--- src/rtl/sparse_pkg.sv ---
// Shared types and helpers for the sparse serializer/decoder pair.
// SPARSE_DEC_PARITY_EN appends an even-parity bit to every frame.
package sparse_pkg;

  typedef enum logic {
    RX_IDLE  = 1'b0,
    RX_SHIFT = 1'b1
  } rx_state_t;

`ifdef SPARSE_DEC_PARITY_EN
  localparam bit PARITY_EN = 1'b1;
`else
  localparam bit PARITY_EN = 1'b0;
`endif

  function automatic int addr_w(input int size);
    return (size > 1) ? $clog2(size) : 1;
  endfunction

  // Serial frame length on the wire, including the optional parity bit.
  function automatic int frame_len(input int size);
    return PARITY_EN ? size + 1 : size;
  endfunction

endpackage

--- src/rtl/sparse_prio_enc.sv ---
// Combinational lowest-set-bit encoder; index is 0 when no bit is set.
module sparse_prio_enc
  import sparse_pkg::*;
#(
  parameter int SIZE = 8,
  localparam int AW = addr_w(SIZE)
) (
  input  logic [SIZE-1:0] req,
  output logic [AW-1:0]   index,
  output logic            any
);

  always_comb begin
    index = '0;
    for (int i = SIZE - 1; i >= 0; i--) begin
      if (req[i]) index = AW'(i);
    end
  end

  assign any = |req;

endmodule

--- src/rtl/sparse_bitstream_decoder.sv ---
// Serial sparse frame receiver that replays active addresses lowest-first.
// SPARSE_DEC_PARITY_EN adds a trailing even-parity bit and the parity_err port.
module sparse_bitstream_decoder
  import sparse_pkg::*;
#(
  parameter int SIZE = 8,
  parameter int AW   = addr_w(SIZE)
) (
  input  logic          clk,
  input  logic          reset,
  input  logic          enable,
  input  logic          frame_start,
  input  logic          bitstream_in,
  output logic [AW-1:0] addr_out,
  output logic          addr_valid,
  input  logic          addr_ready,
  output logic          done,
  output logic          overflow,
  output logic          busy
`ifdef SPARSE_DEC_PARITY_EN
  ,
  output logic          parity_err
`endif
);

  localparam int FL = frame_len(SIZE);
  localparam int CW = $clog2(FL);
  localparam logic [CW-1:0] LAST_CNT = CW'(FL - 1);

  rx_state_t       rx_state_reg;
  logic [CW-1:0]   bit_cnt_reg;
  logic [FL-2:0]   shift_reg;
  logic [SIZE-1:0] pending_reg;
  logic            done_reg;
  logic            overflow_reg;

  logic [FL-1:0]   frame_word;
  logic [SIZE-1:0] frame_data;
  logic [SIZE-1:0] pending_clr;
  logic [AW-1:0]   lowest;
  logic            any;
  logic            frame_done, parity_ok, frame_ok;
  logic            hs, final_hs, load;

  sparse_prio_enc #(.SIZE(SIZE)) u_enc (
    .req  (pending_reg),
    .index(lowest),
    .any  (any)
  );

  // Bits enter at the top and walk down, so bit 0 lands at index 0 on the
  // last bit; stale bits from an aborted frame are flushed out the bottom.
  assign frame_word = {bitstream_in, shift_reg};
  assign frame_data = frame_word[SIZE-1:0];

`ifdef SPARSE_DEC_PARITY_EN
  assign parity_ok = ~^frame_word;
`else
  assign parity_ok = 1'b1;
`endif

  assign frame_done = enable & (rx_state_reg == RX_SHIFT) & ~frame_start
                    & (bit_cnt_reg == LAST_CNT);
  assign frame_ok   = frame_done & parity_ok;

  assign addr_valid  = any & enable;
  assign hs          = addr_valid & addr_ready;
  assign pending_clr = pending_reg & ~(SIZE'(1) << lowest);
  assign final_hs    = hs & ~|pending_clr;
  assign load        = frame_ok & (~any | final_hs);

  always_ff @(posedge clk or posedge reset) begin
    if (reset) begin
      rx_state_reg <= RX_IDLE;
      bit_cnt_reg  <= '0;
      shift_reg    <= '0;
      pending_reg  <= '0;
      done_reg     <= 1'b0;
      overflow_reg <= 1'b0;
`ifdef SPARSE_DEC_PARITY_EN
      parity_err   <= 1'b0;
`endif
    end else begin
      overflow_reg <= frame_ok & ~load;
`ifdef SPARSE_DEC_PARITY_EN
      parity_err   <= frame_done & ~parity_ok;
`endif
      if (enable) begin
        shift_reg <= frame_word[FL-1:1];
        case (rx_state_reg)
          RX_IDLE: begin
            if (frame_start) begin
              rx_state_reg <= RX_SHIFT;
              bit_cnt_reg  <= CW'(1);
            end
          end
          RX_SHIFT: begin
            if (frame_start) begin
              bit_cnt_reg <= CW'(1);
            end else if (bit_cnt_reg == LAST_CNT) begin
              rx_state_reg <= RX_IDLE;
              bit_cnt_reg  <= '0;
            end else begin
              bit_cnt_reg <= bit_cnt_reg + CW'(1);
            end
          end
          default: rx_state_reg <= RX_IDLE;
        endcase

        if (load) pending_reg <= frame_data;
        else if (hs) pending_reg <= pending_clr;

        done_reg <= final_hs | (load & ~|frame_data);
      end
    end
  end

  assign addr_out = lowest;
  assign done     = done_reg & enable;
  assign overflow = overflow_reg;
  assign busy     = (rx_state_reg == RX_SHIFT) | any | done_reg;

endmodule

--- config.mk ---
export PLATFORM = ihp-sg13g2
export DESIGN_NAME = sparse_bitstream_decoder
export DESIGN_NICKNAME = d
export VERILOG_FILES = /design/src/rtl/sparse_pkg.sv /design/src/rtl/sparse_prio_enc.sv /design/src/rtl/sparse_bitstream_decoder.sv
export SDC_FILE = /design/constraint.sdc
export NUM_CORES = 1
export LEC_CHECK = 0
export BUFFER_PORTS_ARGS = -buffer_cell sg13g2_buf_2
export CAP_MARGIN = 20
export CORE_UTILIZATION = 52
export DETAILED_ROUTE_END_ITERATION = 8
export HOLD_SLACK_MARGIN = 0.03
export MAX_ROUTING_LAYER = Metal4
export PLACE_DENSITY_LB_ADDON = 0.25
export SLEW_MARGIN = 10
export SYNTH_ARGS = -nofsm -noshare
export SYNTH_HDL_FRONTEND = slang
export SYNTH_SLANG_ARGS = --single-unit
--- constraint.sdc ---
create_clock -name clk -period 1.1 [get_ports clk]
set_input_delay 0.11 -clock clk [delete_from_list [all_inputs] [get_ports clk]]
set_output_delay 0.11 -clock clk [all_outputs]
set_load 0.05 [all_outputs]
--- ihp-sg13g2_excerpts/config.mk ---
# Some lines of ihp-sg13g2/config.mk
# The design's config.mk overrides what is set with ?=.
export DONT_USE_CELLS += \
sg13g2_lgcp_1 \
sg13g2_sighold \
sg13g2_slgcp_1 \
sg13g2_dfrbp_2
export CORE_MARGIN ?= 17.5
export PLACE_DENSITY ?= 0.65
export MIN_ROUTING_LAYER    ?= Metal2
export MAX_ROUTING_LAYER    ?= Metal5
--- ihp-sg13g2_excerpts/tech.lef ---
# Some lines of ihp-sg13g2/lef/sg13g2_tech.lef
LAYER Metal1
  TYPE ROUTING ;
  DIRECTION HORIZONTAL ;
  PITCH 0.42 ;
  WIDTH 0.16 ;
END Metal1
LAYER Metal2
  TYPE ROUTING ;
  DIRECTION VERTICAL ;
  PITCH 0.48 ;
  WIDTH 0.20 ;
END Metal2
LAYER Metal3
  TYPE ROUTING ;
  DIRECTION HORIZONTAL ;
  PITCH 0.42 ;
  WIDTH 0.20 ;
END Metal3
LAYER Metal4
  TYPE ROUTING ;
  DIRECTION VERTICAL ;
  PITCH 0.48 ;
  WIDTH 0.20 ;
END Metal4
LAYER Metal5
  TYPE ROUTING ;
  DIRECTION HORIZONTAL ;
  PITCH 0.42 ;
  WIDTH 0.20 ;
END Metal5
# Some lines of ihp-sg13g2/lef/sg13g2_stdcell.lef
SITE CoreSite
  CLASS CORE ;
  SIZE 0.48 BY 3.78 ;
END CoreSite
--- ihp-sg13g2_excerpts/setRC.tcl ---
# Some lines of ihp-sg13g2/setRC.tcl
# kohm/um and pF/um, for estimates until the routed wires are extracted.
set_layer_rc -layer Metal2 -resistance 2.53519E-03 -capacitance 1.69121E-04
set_layer_rc -layer Metal3 -resistance 1.54329E-03 -capacitance 1.82832E-04
set_layer_rc -layer Metal4 -resistance 6.31424E-04 -capacitance 1.66454E-04
set_layer_rc -layer Metal5 -resistance 6.84051E-04 -capacitance 8.57431E-05
set_wire_rc -signal -resistance 2.07259E-03 -capacitance 1.73072E-04
set_wire_rc -clock -resistance 2.48603E-03 -capacitance 1.44812E-04
--- ihp-sg13g2_excerpts/cells.lib ---
/* Excerpt of the cell library that the flow read, with its values unchanged. It holds, for a
   selection of cell families, the type with the most instances after synthesis of the first run.
   Some cells of the worst setup path after layout of the first run are included. Delay tables are
   given for some arcs of that path. Further tables are examples, with their first few index points
   only. Everything else is left out. */
/* ihp-sg13g2/lib/sg13g2_stdcell_typ_1p20V_25C.lib */
library (sg13g2_stdcell_typ_1p20V_25C) {
  delay_model : table_lookup;
  capacitive_load_unit (1,pf);
  leakage_power_unit : "1pW";
  time_unit : "1ns";
  voltage_unit : "1V";
  nom_temperature : 25;
  nom_voltage : 1.2;
  operating_conditions (sg13g2_stdcell_typ_1p20V_25C) {
    process : 1;
    temperature : 25;
    voltage : 1.2;
  }
  power_lut_template (POWER_7x7ds1) {
    variable_1 : input_transition_time;
    variable_2 : total_output_net_capacitance;
  }
  lu_table_template (TIMING_DELAY_7x7ds1) {
    variable_1 : input_net_transition;
    variable_2 : total_output_net_capacitance;
  }
  power_lut_template (passive_POWER_7x1ds1) {
    variable_1 : input_transition_time;
  }
  cell (sg13g2_buf_4) {
    area : 14.5152;
    pin (X) {
      direction : "output";
      function : "A";
      max_capacitance : 1.2;
      timing () {
        related_pin : "A";
        timing_sense : positive_unate;
        timing_type : combinational;
        cell_fall (TIMING_DELAY_7x7ds1) {
          index_1 ("0.0186, 0.0966, 0.174, 0.3294, 0.6408, 1.263, 2.5074");
          index_2 ("0.001, 0.0936, 0.156, 0.2592, 0.432, 0.72, 1.2");
          values ( \
            "0.0624446, 0.126646, 0.162059, 0.219971, 0.3164, 0.47678, 0.744084", \
            "0.0998451, 0.165055, 0.200625, 0.258456, 0.354944, 0.515315, 0.782426", \
            "0.124525, 0.191821, 0.227359, 0.285247, 0.381483, 0.541902, 0.809068", \
            "0.159644, 0.231784, 0.267445, 0.325087, 0.421314, 0.581694, 0.848629", \
            "0.206049, 0.287523, 0.324136, 0.381138, 0.476863, 0.636349, 0.903047", \
            "0.260422, 0.356317, 0.393672, 0.451581, 0.546171, 0.704788, 0.970741", \
            "0.316414, 0.433542, 0.476436, 0.536923, 0.632485, 0.792146, 1.05667" \
          );
        }
      }
    }
    pin (A) {
      direction : "input";
      capacitance : 0.00370215;
      rise_capacitance : 0.0038592;
      fall_capacitance : 0.00354511;
    }
  }
  cell (sg13g2_dfrbpq_1) {
    area : 48.9888;
    cell_leakage_power : 510.516;
    pin (Q) {
      direction : "output";
      function : "IQ";
      max_capacitance : 0.3;
    }
    pin (CLK) {
      direction : "input";
      capacitance : 0.00276968;
      rise_capacitance : 0.00296935;
      fall_capacitance : 0.00253673;
      internal_power () {
        rise_power (passive_POWER_7x1ds1) {
          index_1 ("0.0186, 0.0966, 0.174");
          values ( \
            "0.0110468, 0.0106605, 0.0106869" \
          );
        }
      }
    }
    pin (D) {
      direction : "input";
      capacitance : 0.00141962;
      rise_capacitance : 0.00140953;
      fall_capacitance : 0.00142972;
    }
    pin (RESET_B) {
      direction : "input";
      capacitance : 0.00508666;
      rise_capacitance : 0.00509659;
      fall_capacitance : 0.00507838;
    }
    ff (IQ,IQN) {
      clear : "RESET_B'";
      clocked_on : "CLK";
      next_state : "D";
    }
  }
  cell (sg13g2_nand2_1) {
    area : 7.2576;
    cell_leakage_power : 81.2456;
    pin (Y) {
      direction : "output";
      function : "!(A*B)";
      max_capacitance : 0.3;
    }
    pin (A) {
      direction : "input";
      capacitance : 0.00288593;
      rise_capacitance : 0.00292764;
      fall_capacitance : 0.00284422;
    }
    pin (B) {
      direction : "input";
      capacitance : 0.00297812;
      rise_capacitance : 0.00309603;
      fall_capacitance : 0.0028602;
    }
  }
  cell (sg13g2_o21ai_1) {
    area : 9.072;
    cell_leakage_power : 126.64;
    pin (Y) {
      direction : "output";
      function : "!((A1+A2)*B1)";
      max_capacitance : 0.3;
      internal_power () {
        related_pin : "B1";
        rise_power (POWER_7x7ds1) {
          index_1 ("0.0186, 0.0966");
          index_2 ("0.001, 0.0234, 0.039");
          values ( \
            "0.00172614, 0.00224959, 0.00224182", \
            "0.00156982, 0.00200902, 0.00204874" \
          );
        }
      }
    }
    pin (A1) {
      direction : "input";
      capacitance : 0.00337155;
      rise_capacitance : 0.00346418;
      fall_capacitance : 0.00327892;
    }
    pin (A2) {
      direction : "input";
      capacitance : 0.0033406;
      rise_capacitance : 0.00352754;
      fall_capacitance : 0.00315366;
    }
    pin (B1) {
      direction : "input";
      capacitance : 0.00320963;
      rise_capacitance : 0.00329962;
      fall_capacitance : 0.00311964;
    }
  }
  cell (sg13g2_or3_2) {
    area : 14.5152;
    pin (X) {
      direction : "output";
      function : "(A+B+C)";
      max_capacitance : 0.6;
      timing () {
        related_pin : "C";
        timing_sense : positive_unate;
        timing_type : combinational;
        cell_fall (TIMING_DELAY_7x7ds1) {
          index_1 ("0.0186, 0.0966, 0.174, 0.3294, 0.6408, 1.263, 2.5074");
          index_2 ("0.001, 0.0468, 0.078, 0.1296, 0.216, 0.36, 0.6");
          values ( \
            "0.14715, 0.238257, 0.279294, 0.340483, 0.438591, 0.598889, 0.86539", \
            "0.176926, 0.267841, 0.309214, 0.370601, 0.46869, 0.629068, 0.895195", \
            "0.204113, 0.29589, 0.336976, 0.398735, 0.496968, 0.657509, 0.925375", \
            "0.248011, 0.342316, 0.383738, 0.445965, 0.544819, 0.705832, 0.972236", \
            "0.312144, 0.412089, 0.45431, 0.516736, 0.615186, 0.776284, 1.04263", \
            "0.394661, 0.50913, 0.552469, 0.617019, 0.712587, 0.872706, 1.13856", \
            "0.506949, 0.639821, 0.688314, 0.752884, 0.856087, 1.0158, 1.28081" \
          );
        }
      }
    }
    pin (A) {
      direction : "input";
      capacitance : 0.00258569;
      rise_capacitance : 0.00259398;
      fall_capacitance : 0.00257739;
    }
    pin (B) {
      direction : "input";
      capacitance : 0.00252154;
      rise_capacitance : 0.00255633;
      fall_capacitance : 0.00248675;
    }
    pin (C) {
      direction : "input";
      capacitance : 0.00239671;
      rise_capacitance : 0.002495;
      fall_capacitance : 0.00229842;
    }
  }
}
Yosys cells after proc, flatten, opt, wreduce, memory -nomap -nowiden
Cells that the tools add are included.
{"block": "word_totals", "register_bits": 21, "output_inout_bits": 7, "elab_cells": 56}
{"block": "op_classes", "n_addsub": 1, "eq_ne": 2, "shift": 1, "n_mux": 18, "bitwise": 20, "n_reduce_logical": 8}
{"cell": "$mux W3", "n": 11}
{"cell": "$reduce_or A8 Y1", "n": 3}
{"cell": "$mux W8", "n": 2}
{"cell": "$and A1 B1 Y1", "n": 10}
{"cell": "$and A8 B8 Y8", "n": 1}
{"cell": "$not A8 Y8", "n": 1}
{"cell": "$shl A1 B3 Y8 const A", "n": 1}
{"cell": "$pmux W3 S2", "n": 1}
{"cell": "$not A1 Y1", "n": 4}
{"cell": "$or A1 B1 Y1", "n": 4}
{"cell": "$reduce_and A2 Y1", "n": 2}
{"cell": "$add A3 B1 Y3 const B", "n": 1}
{"cell": "$eq A3 B3 Y1 const B", "n": 1}
{"cell": "$mux W1", "n": 3}
{"cell": "$logic_not A1 Y1", "n": 2}
{"cell": "$ne A2 B2 Y1 const B", "n": 1}
{"cell": "$pmux W1 S2", "n": 1}
{"cell": "$reduce_bool A2 Y1", "n": 1}

Depth between registers and ports, before layout
Gate-level depths: netlist of the first run.
{"block": "depth", "ltp_word": 18, "mapped_depth": 5, "depth_no_buf": 5}

Modules after synthesis
From an unflattened synthesis of the first run, not the netlist that was laid out.
{"block": "unflattened", "hier_cells": 155, "area_unflattened_um2": 2422.0}
{"module": "sparse_bitstream_decoder", "instances": 1, "cells_each": 139, "area_each_um2": 2267.7}
{"module": "sparse_prio_enc", "instances": 1, "cells_each": 16, "area_each_um2": 154.2}

Least setup slack after synthesis of the first run
OpenSTA, ideal clock, no wires.
{"block": "synth_timing", "path_kind": "register -> register", "from": "register pending_reg[2]", "to": "register pending_reg[0]", "setup_ps": 128, "t_arrival_ps": 966, "slack_ps": 6, "stages_incl_launch_ff": 6, "path_buffers": 0, "period_less_slack_ps": 1094, "path_cell_list": "dfrbpq_1 nor4_2 nand3_1 nor2_2 a22oi_1 o21ai_1"}
{"block": "synth_via", "elab_chain_cells": 13}
{"item": "start, declared", "line": "sparse_bitstream_decoder.sv:33", "text": "logic [SIZE-1:0] pending_reg;"}
{"item": "start signal, assigned", "line": "sparse_bitstream_decoder.sv:110", "text": "if (load) pending_reg <= frame_data;"}
{"item": "start signal, assigned", "line": "sparse_bitstream_decoder.sv:111", "text": "else if (hs) pending_reg <= pending_clr;"}
{"item": "$mux W3 (3 in series)", "line": "sparse_prio_enc.sv:16", "text": "if (req[i]) index = AW'(i);"}
{"item": "$shl A1 B3 Y8", "line": "sparse_bitstream_decoder.sv:68", "text": "assign pending_clr = pending_reg & ~(SIZE'(1) << lowest);"}
{"item": "$not A8 Y8", "line": "sparse_bitstream_decoder.sv:68"}
{"item": "$and A8 B8 Y8", "line": "sparse_bitstream_decoder.sv:68"}
{"item": "$reduce_or A8 Y1", "line": "sparse_bitstream_decoder.sv:69", "text": "assign final_hs = hs & ~|pending_clr;"}
{"item": "$logic_not A1 Y1", "line": "sparse_bitstream_decoder.sv:69"}
{"item": "$and A1 B1 Y1", "line": "sparse_bitstream_decoder.sv:69"}
{"item": "$or A1 B1 Y1", "line": "sparse_bitstream_decoder.sv:70", "text": "assign load = frame_ok & (~any | final_hs);"}
{"item": "$and A1 B1 Y1", "line": "sparse_bitstream_decoder.sv:70"}
{"item": "$reduce_bool A2 Y1 (no source line)"}
{"item": "$reduce_and A2 Y1 (no source line)"}
Parallel ways exist; a longest one is shown, timed or not. The select of a mux whose other input is x is not followed.
A chain may end at the register's enable or synchronous reset.

Worst setup path in the final report of the first run
{"block": "layout_timing", "from": "register pending_reg[3]", "to": "output port busy"}
{"block": "layout_via", "elab_chain_cells": 3}
{"item": "$reduce_or A8 Y1", "line": "sparse_prio_enc.sv:20", "text": "assign any = |req;"}
{"item": "$or A1 B1 Y1 (2 in series)", "line": "sparse_bitstream_decoder.sv:121", "text": "assign busy = (rx_state_reg == RX_SHIFT) | any | done_reg;"}
{"item": "end, declared", "line": "sparse_bitstream_decoder.sv:19", "text": "output logic busy"}
No other way between the ends.

Use of the excerpt's cells after synthesis of the first run
{"cell": "dfrbpq_1", "n": 21, "total_area_um2": 1028.8}
{"cell": "nand2_1", "n": 18, "total_area_um2": 130.6}
{"cell": "o21ai_1", "n": 15, "total_area_um2": 136.1}
{"cell": "or3_2", "n": 1, "total_area_um2": 14.5}
{"cell": "types not in the excerpt (20)", "n": 73, "total_area_um2": 739.9}
{"cell": "all cells", "n": 128, "total_area_um2": 2049.9}

Cell delays on the worst setup path of the routed design of the first run
Extracted parasitics: loads include the wires, and delays are computed at the effective capacitance, not at the whole load.
{"block": "layout_path_start", "path_kind": "register -> output", "launch_clk_at_ns": 0.1825}
{"cell": "dfrbpq_2", "pins": "CLK->Q", "edges": "rise->fall", "wire_delay_in_ns": 0.0000, "input_slew_ns": 0.0575, "fanout": 2, "load_cap_pF": 0.0094, "cell_delay_ns": 0.1970}
{"cell": "nor4_2", "pins": "A->Y", "edges": "fall->rise", "wire_delay_in_ns": 0.0000, "input_slew_ns": 0.0283, "fanout": 2, "load_cap_pF": 0.0098, "cell_delay_ns": 0.1669}
{"cell": "nand3_1", "pins": "B->Y", "edges": "rise->fall", "wire_delay_in_ns": 0.0001, "input_slew_ns": 0.1399, "fanout": 1, "load_cap_pF": 0.0083, "cell_delay_ns": 0.1382}
{"cell": "buf_4", "pins": "A->X", "edges": "fall->fall", "wire_delay_in_ns": 0.0001, "input_slew_ns": 0.1002, "fanout": 3, "load_cap_pF": 0.0250, "cell_delay_ns": 0.1176}
{"cell": "or3_2", "pins": "C->X", "edges": "fall->fall", "wire_delay_in_ns": 0.0007, "input_slew_ns": 0.0351, "fanout": 1, "load_cap_pF": 0.0112, "cell_delay_ns": 0.1736}
{"cell": "buf_8", "pins": "A->X", "edges": "fall->fall", "wire_delay_in_ns": 0.0002, "input_slew_ns": 0.0522, "fanout": 1, "load_cap_pF": 0.0522, "cell_delay_ns": 0.0969}
{"block": "layout_path_end", "t_arrival_ns": 1.0745, "t_required_ns": 0.9900, "slack_ns": -0.0845}

==> metrics.csv, run 1 <==
stage,metric,value,unit
outcome,outcome,finished with violations,
outcome,violations,setup timing,
placed_design,gp_congestion,0.5605,
worst_setup_path,max_stage_delay,0.20,ns
drt,drt_iter0_drc,95,
logic_synthesis,synth_cell_types,24,
placed_design,placed_cells,155,
worst_setup_path,critical_path_class,reg -> out,
hold_path,hold_class,in -> reg,
timing,setup_violations,11,
floorplanning,die_h,97.79,um
clock_tree,clock_latency,0.19,ns
timing,slew_headroom,0.9221,
drt,antenna_left,0,
logic_synthesis,synth_top_area_frac,0.5019,
drt,drt_first_pass_iters,4,
global_routing,grt.total_usage,0.08199,
worst_setup_path,end_kind,output pin,
logic_synthesis,syn-cell-area,2050,sq um
logic_synthesis,syn_avg_cell_area,16.02,sq um
layout,final_cells,172,
timing,setup_tns,-0.5331,ns
power,power_density,1118,nW/um^2
floorplanning,initial_core_util,0.5433,
drt,drc_errors,0,
clock_tree,htreeDepth,2,
logic_synthesis,synthCells,128,
layout,final_nets,177,
logic_synthesis,synth.yosys.seq_area_share,0.5019,
logic_synthesis,synth-xor-area-share,0.007081,
layout,final_layout_size_suffix_gt1_frac,0.2849,
logic_synthesis,synth_comb_area_leader,simple AND/OR/NAND/NOR gates,
timing,rsz0062_at_grt,yes,
global_routing,grt_pass1_vias,1059,
global_routing,antenna_found_initial,0,
floorplanning,taps,0,
worst_setup_path,crit_required,0.99,ns
drt,vias_per_cell,6.453,
global_routing,grt_start_max_net_pins,9,
clock_tree,clock-root-buffer,buf_2,
clock_tree,hold_buffers,0,
drt,wirelength,3896,um
hold_path,worstHoldStart,frame_start,
timing,fin_ws,-0.08446,ns
job,maxCapViolations,0,
global_routing,grt_first_pass_wirelength,6177,um
drt,wl_per_cell,22.65,um
power,ir_drop,0.008521,V
logic_synthesis,yosys.cell_count.top_type,dfrbpq_1,
power,p_leak,0.09017,uW
clock_tree,clk_pin_slew,0.06,ns
worst_setup_path,cp-start-kind,flip-flop,
placed_design,dp_slack,-0.04199,ns
logic_synthesis,yosysTopAreaCell,dfrbpq_1,
worst_setup_path,cpLargestDelayFamily,simple AND/OR/NAND/NOR gates,
timing,finClkSkew,0.006928,ns
floorplanning,io_pins,13,
worst_setup_path,worstReg2RegStart,pending_reg[3],
power,p_total,2888,uW
layout,diodes,0,
drt,vias,1110,
placed_design,dp_hpwl,2794,um
logic_synthesis,synth-simple-area-share,0.2346,
timing,hold_viol,0,
timing,post-route-min-period,1.184,ns
worst_setup_path,startpoint,pending_reg[3],
worst_setup_path,cp.arrival,1.07,ns
timing,fanout_violations,0,
clock_tree,clock-sinks,21,
clock_tree,numCtsBuffers,5,
timing,fin_crit_sh,1.077,
floorplanning,die_w,97.79,um
logic_synthesis,ys_ff_latch,21,
clock_tree,cts_tree,built,
worst_setup_path,cpMaxStageDelayCell,dfrbpq_2,
logic_synthesis,yosysWarnings,1,
floorplanning,core_area,3774,sq um
logic_synthesis,synth_compound_area_frac,0.1556,
placed_design,io_buffers,12,
worst_setup_path,critPathBufInv,2,
logic_synthesis,synthMuxAreaShare,0.07081,
timing,worst_pin_slew,0.1953,ns
timing,drv_slew,0,
timing,max_freq,0.8443,GHz
worst_setup_path,crit_chain,nor4_2 -> nand3_1 -> buf_4 -> or3_2 -> buf_8,
logic_synthesis,synthFlopType,dfrbpq_1,
logic_synthesis,synth_fp_nets,134,
worst_setup_path,path_max_fanout,3,
clock_tree,clockBufferDepth,2,
global_routing,grt_overflow,0,
layout,largest_reg_flops,8,
logic_synthesis,synthTopCellsByCount,"dfrbpq_1, nand2_1, o21ai_1",
floorplanning,die_area,9563,sq um
layout,area_delta_synth_final,26.02,%
floorplanning,rows,16,
logic_synthesis,synth_area_leaders,"dfrbpq_1, mux2_1, o21ai_1, nand2_1, a22oi_1",
-- repair_timing --
action,in CTS,in global routing
setup buffers,7,6
pin swaps,13,11
setup endpoints to repair,11,15
hold endpoints to repair,0,0
resized for setup,11,28
gates cloned,0,0
-- power breakdown --
part / total (uW) / switching [uW] / internal, uW
clock network: 255 / 156 / 98.9
logic: 1270 / 642 / 632
registers: 1360 / 106 / 1250
-- area by class of cell --
cell class	count	area (sq um)
Fill cell	199	1190
Multi-Input combinational cell	96	996.1
Clock inverter	3	16.33
Timing Repair Buffer	37	430.0
Clock buffer	5	45.36
Sequential cell	21	1040
Inverter	10	56.25
-- per-layer routing --
layer | global-route usage | wire length [um]
Metal2 | 0.1572 | 2100
Metal3 | 0.08473 | 1532
Metal4 | 0.003143 | 263
Metal5 | - | 0
-- final timing paths --
path	to	slack, ns	depth (start not counted)
setup / recovery	busy	-0.08	5
hold / removal	bit_cnt_reg[2]	0.12	2
setup reg to reg	done_reg	-0.05	6
hold reg to reg	bit_cnt_reg[2]	0.34	2
max in group asynchronous	bit_cnt_reg[1]	0.61	3
min in group asynchronous	pending_reg[7]	0.27	2
-- worst register-to-register path: cells and delay by family, from the launching register on --
family	cells	stage delay, ns
AOI/OAI and AO/OA	2	0.23
and+or+nand+nor	3	0.47
buffers and inverters	1	0.13
DFF	1	0.20
-- kinds of logic after synthesis --
kind of cell | Yosys count
AO/OA/AOI/OAI | 33
multiplexers | 8
AND/OR/NAND/NOR | 54
buffers and inverters | 11
XOR/XNOR | 1
flip-flops | 21
-- cell usage in the layout, fill, tap and decap left out, types with 7 or more instances in the layout --
cell	netlist	final
buf_2	0	19
a22oi_1	9	9
mux2_1	8	8
nand2_1	18	17
and2_1	7	7
inv_1	10	12
buf_1	1	13
dfrbpq_1	21	15
o21ai_1	15	15
buf_8	0	7
-- stage by stage --
| step | hold slack, ns | util | cell area [sq um] |
|---|---|---|---|
| 6_report | 0.1176 | 0.6846 | 2584 |
| 5_1_grt | 0.1143 | 0.6846 | 2584 |
| 4_1_cts | 0.1161 | 0.6418 | 2422 |
| 3_5_place_dp | 0.3040 | 0.6024 | 2273 |
| 3_3_place_gp | 0.3077 | 0.6024 | 2273 |
| 2_1_floorplan | 0.1913 | - | 2050 |
(Power assumes the default switching activity.)
==> inputs of run 2 (changes only) <==
- REMOVE_ABC_BUFFERS: unset -> 1
- TNS_END_PERCENT: unset -> 50
==> run 2 against run 1 <==
The run still ends with setup timing unresolved. Via count decreased by 7.1%. Register-to-register slack about the same. Flip-flop and latch count unchanged.
==> metrics.csv, run 2 (same netlist as run 1, synthesis figures left out) <==
stage,metric,value,unit,change
worst_setup_path,cp.arrival,1.05,ns,-0.02 ns
hold_path,hold_class,in -> reg,,
layout,stdcell_area,2495,sq um,-3.4%
clock_tree,clk_pin_slew,0.07,ns,about the same
drt,antenna_left,0,,unchanged
layout,largest_reg_flops,8,,unchanged
layout,area_delta_synth_final,21.68,%,
layout,layout_common_cells,"buf_2, dfrbpq_1, nand2_1, o21ai_1, inv_1",,
outcome,outcome,finished with violations,,
drt,vias,1031,,-7.1%
worst_setup_path,cpMaxStageDelayCell,dfrbpq_2,,
timing,finClkSkew,0.007292,ns,+0.0003640 ns
clock_tree,numCtsBuffers,5,,unchanged
floorplanning,rows,16,,unchanged
clock_tree,clock_latency,0.19,ns,about the same
worst_setup_path,path_max_fanout,2,,-1
placed_design,io_buffers,12,,unchanged
worst_setup_path,end_kind,output pin,,
drt,drc_errors,0,,unchanged
global_routing,grt_start_max_net_pins,9,,unchanged
floorplanning,die_w,97.79,um,unchanged
worst_setup_path,critPathBufInv,2,,unchanged
timing,fanout_violations,0,,unchanged
worst_setup_path,cp-start-kind,flip-flop,,
timing,rsz0062_at_grt,yes,,
drt,wl_per_cell,21.85,um,-3.5%
layout,register_area,1034,sq um,-0.52%
drt,metal3_wirelength,1519,um,-0.85%
worst_setup_path,worstReg2RegStart,pending_reg[3],,
layout,final_nets,176,,-0.56%
floorplanning,initial_core_util,0.5433,,unchanged
power,ir_drop,0.007835,V,-8.1%
clock_tree,clock-sinks,21,,unchanged
layout,diodes,0,,unchanged
global_routing,grt_pass1_vias,1045,,-1.3%
power,p_leak,0.09280,uW,+2.9%
worst_setup_path,max_stage_delay,0.20,ns,about the same
clock_tree,htreeDepth,2,,unchanged
worst_setup_path,critical_path_class,reg -> out,,
job,maxCapViolations,0,,unchanged
layout,final_layout_size_suffix_gt1_frac,0.2456,,-0.03927
layout,final_common_cell,buf_2,,
clock_tree,clock-root-buffer,buf_2,,
timing,fin_ws,-0.05744,ns,+0.02702 ns
drt,vias_per_cell,6.029,,-6.6%
drt,wirelength,3737,um,-4.1%
global_routing,grt_first_pass_wirelength,5904,um,-4.4%
clock_tree,hold_buffers,0,,unchanged
timing,worst_pin_slew,0.1962,ns,+0.0009203 ns
layout,utilization,0.6611,,-0.02356
floorplanning,taps,0,,unchanged
floorplanning,io_pins,13,,unchanged
drt,drt_iter0_drc,45,,-53%
timing,max_freq,0.8640,GHz,+2.3%
placed_design,placed_area,2273,sq um,unchanged
worst_setup_path,startpoint,pending_reg[3],,
worst_setup_path,cpLargestDelayFamily,simple AND/OR/NAND/NOR gates,,
layout,multi_input_area,985.2,sq um,-1.1%
worst_setup_path,crit_chain,nor4_2 -> nand3_1 -> buf_2 -> or3_2 -> buf_8,,
clock_tree,clockBufferDepth,2,,unchanged
global_routing,grt.total_usage,0.07839,,-0.003599
layout,fillers,199,,unchanged
timing,setup_violations,7,,-4
outcome,violations,setup timing,,
hold_path,worstHoldStart,frame_start,,
timing,drv_slew,0,,unchanged
timing,fin_crit_sh,1.052,,-0.02456
drt,wl_metal2,2045,um,-2.6%
worst_setup_path,crit_required,0.99,ns,about the same
power,power_density,1086,nW/um^2,-2.8%
drt,dr_wl_metal4,172,um,-35%
timing,slew_headroom,0.9217,,about the same
global_routing,antenna_found_initial,0,,unchanged
timing,hold_viol,0,,unchanged
drt,drt_first_pass_iters,4,,unchanged
clock_tree,cts_tree,built,,
placed_design,gp_congestion,0.5610,,about the same
floorplanning,die_h,97.79,um,unchanged
floorplanning,core_area,3774,sq um,unchanged
floorplanning,die_area,9563,sq um,unchanged
placed_design,dp_hpwl,2786,um,-0.26%
global_routing,grt_overflow,0,,unchanged
timing,post-route-min-period,1.157,ns,-0.02702 ns
## run 2: cell count changes in the layout (fill, tap and decap cells not counted), moves of 2 or more
cell / previous run / this run
dfrbpq_2: 6 / 3
nor2_1: 3 / 5
buf_8: 7 / 3
nor2_2: 5 / 3
buf_2: 19 / 24
dfrbpq_1: 15 / 18
## run 2: report_power, final
part	total (uW)	switching, uW	internal, uW
logic	1090	575	518
clock network	260	161	98.9
registers	1360	108	1250
## run 2: worst reg2reg max path: stages, from the launching register on
cell and delay [ns]:
dfrbpq_2 0.20, nor4_2 0.15, buf_2 0.12, a21o_1 0.10
and3_1 0.14, nand2_2 0.14, o21ai_1 0.15
## run 2: timing repair
action / CTS / global route
setup buffers: 4 / 4
pin swaps: 5 / 11
gates resized for setup: 10 / 16
endpoints found under the hold margin: 0 / 0
setup endpoints to repair: 11 / 14
## run 2: worst paths after layout
kind	endpoint	slack, ns	depth (start not counted)
min reg2reg	bit_cnt_reg[0]	0.33	2
max in group asynchronous	pending_reg[7]	0.65	3
min in group asynchronous	rx_state_reg	0.24	2
max reg2reg	done_reg	-0.04	6
min	bit_cnt_reg[2]	0.1	2
max	busy	-0.06	5
## run 2: layer usage
metal | GRT usage | vias up | part of all wire
Metal4 | 0 | 0 | 0.046
Metal2 | 0.1524 | 438 | 0.55
Metal3 | 0.08162 | 41 | 0.41
Metal5 | - | - | 0
Metal1 | - | 552 | -
## run 2: final cells by class
| type | count | area share |
|---|---|---|
| flip-flops and latches | 21 | 0.4145 |
| multi-input cells | 96 | 0.3949 |
| repair buffers | 36 | 0.1440 |
| inverters | 10 | 0.02182 |
| clock buffers | 5 | 0.01818 |
| clock inverters | 3 | 0.006545 |
## run 2: metrics by stage
step | worst slack, ns | setup TNS (ns) | total power [uW] | hold WS, ns | cells
5_1_grt | -0.1439 | -1.302 | 2843 | 0.08916 | 171
6_report | -0.05744 | -0.1989 | 2709 | 0.09578 | 171
2_1_floorplan | 0.006318 | 0 | 1914 | 0.1913 | 127
4_1_cts | -0.06703 | -0.3192 | 2551 | 0.08990 | 167
3_3_place_gp | 0.01508 | 0 | 2169 | 0.2940 | 155
3_5_place_dp | -0.01635 | -0.02134 | 2191 | 0.2988 | 155
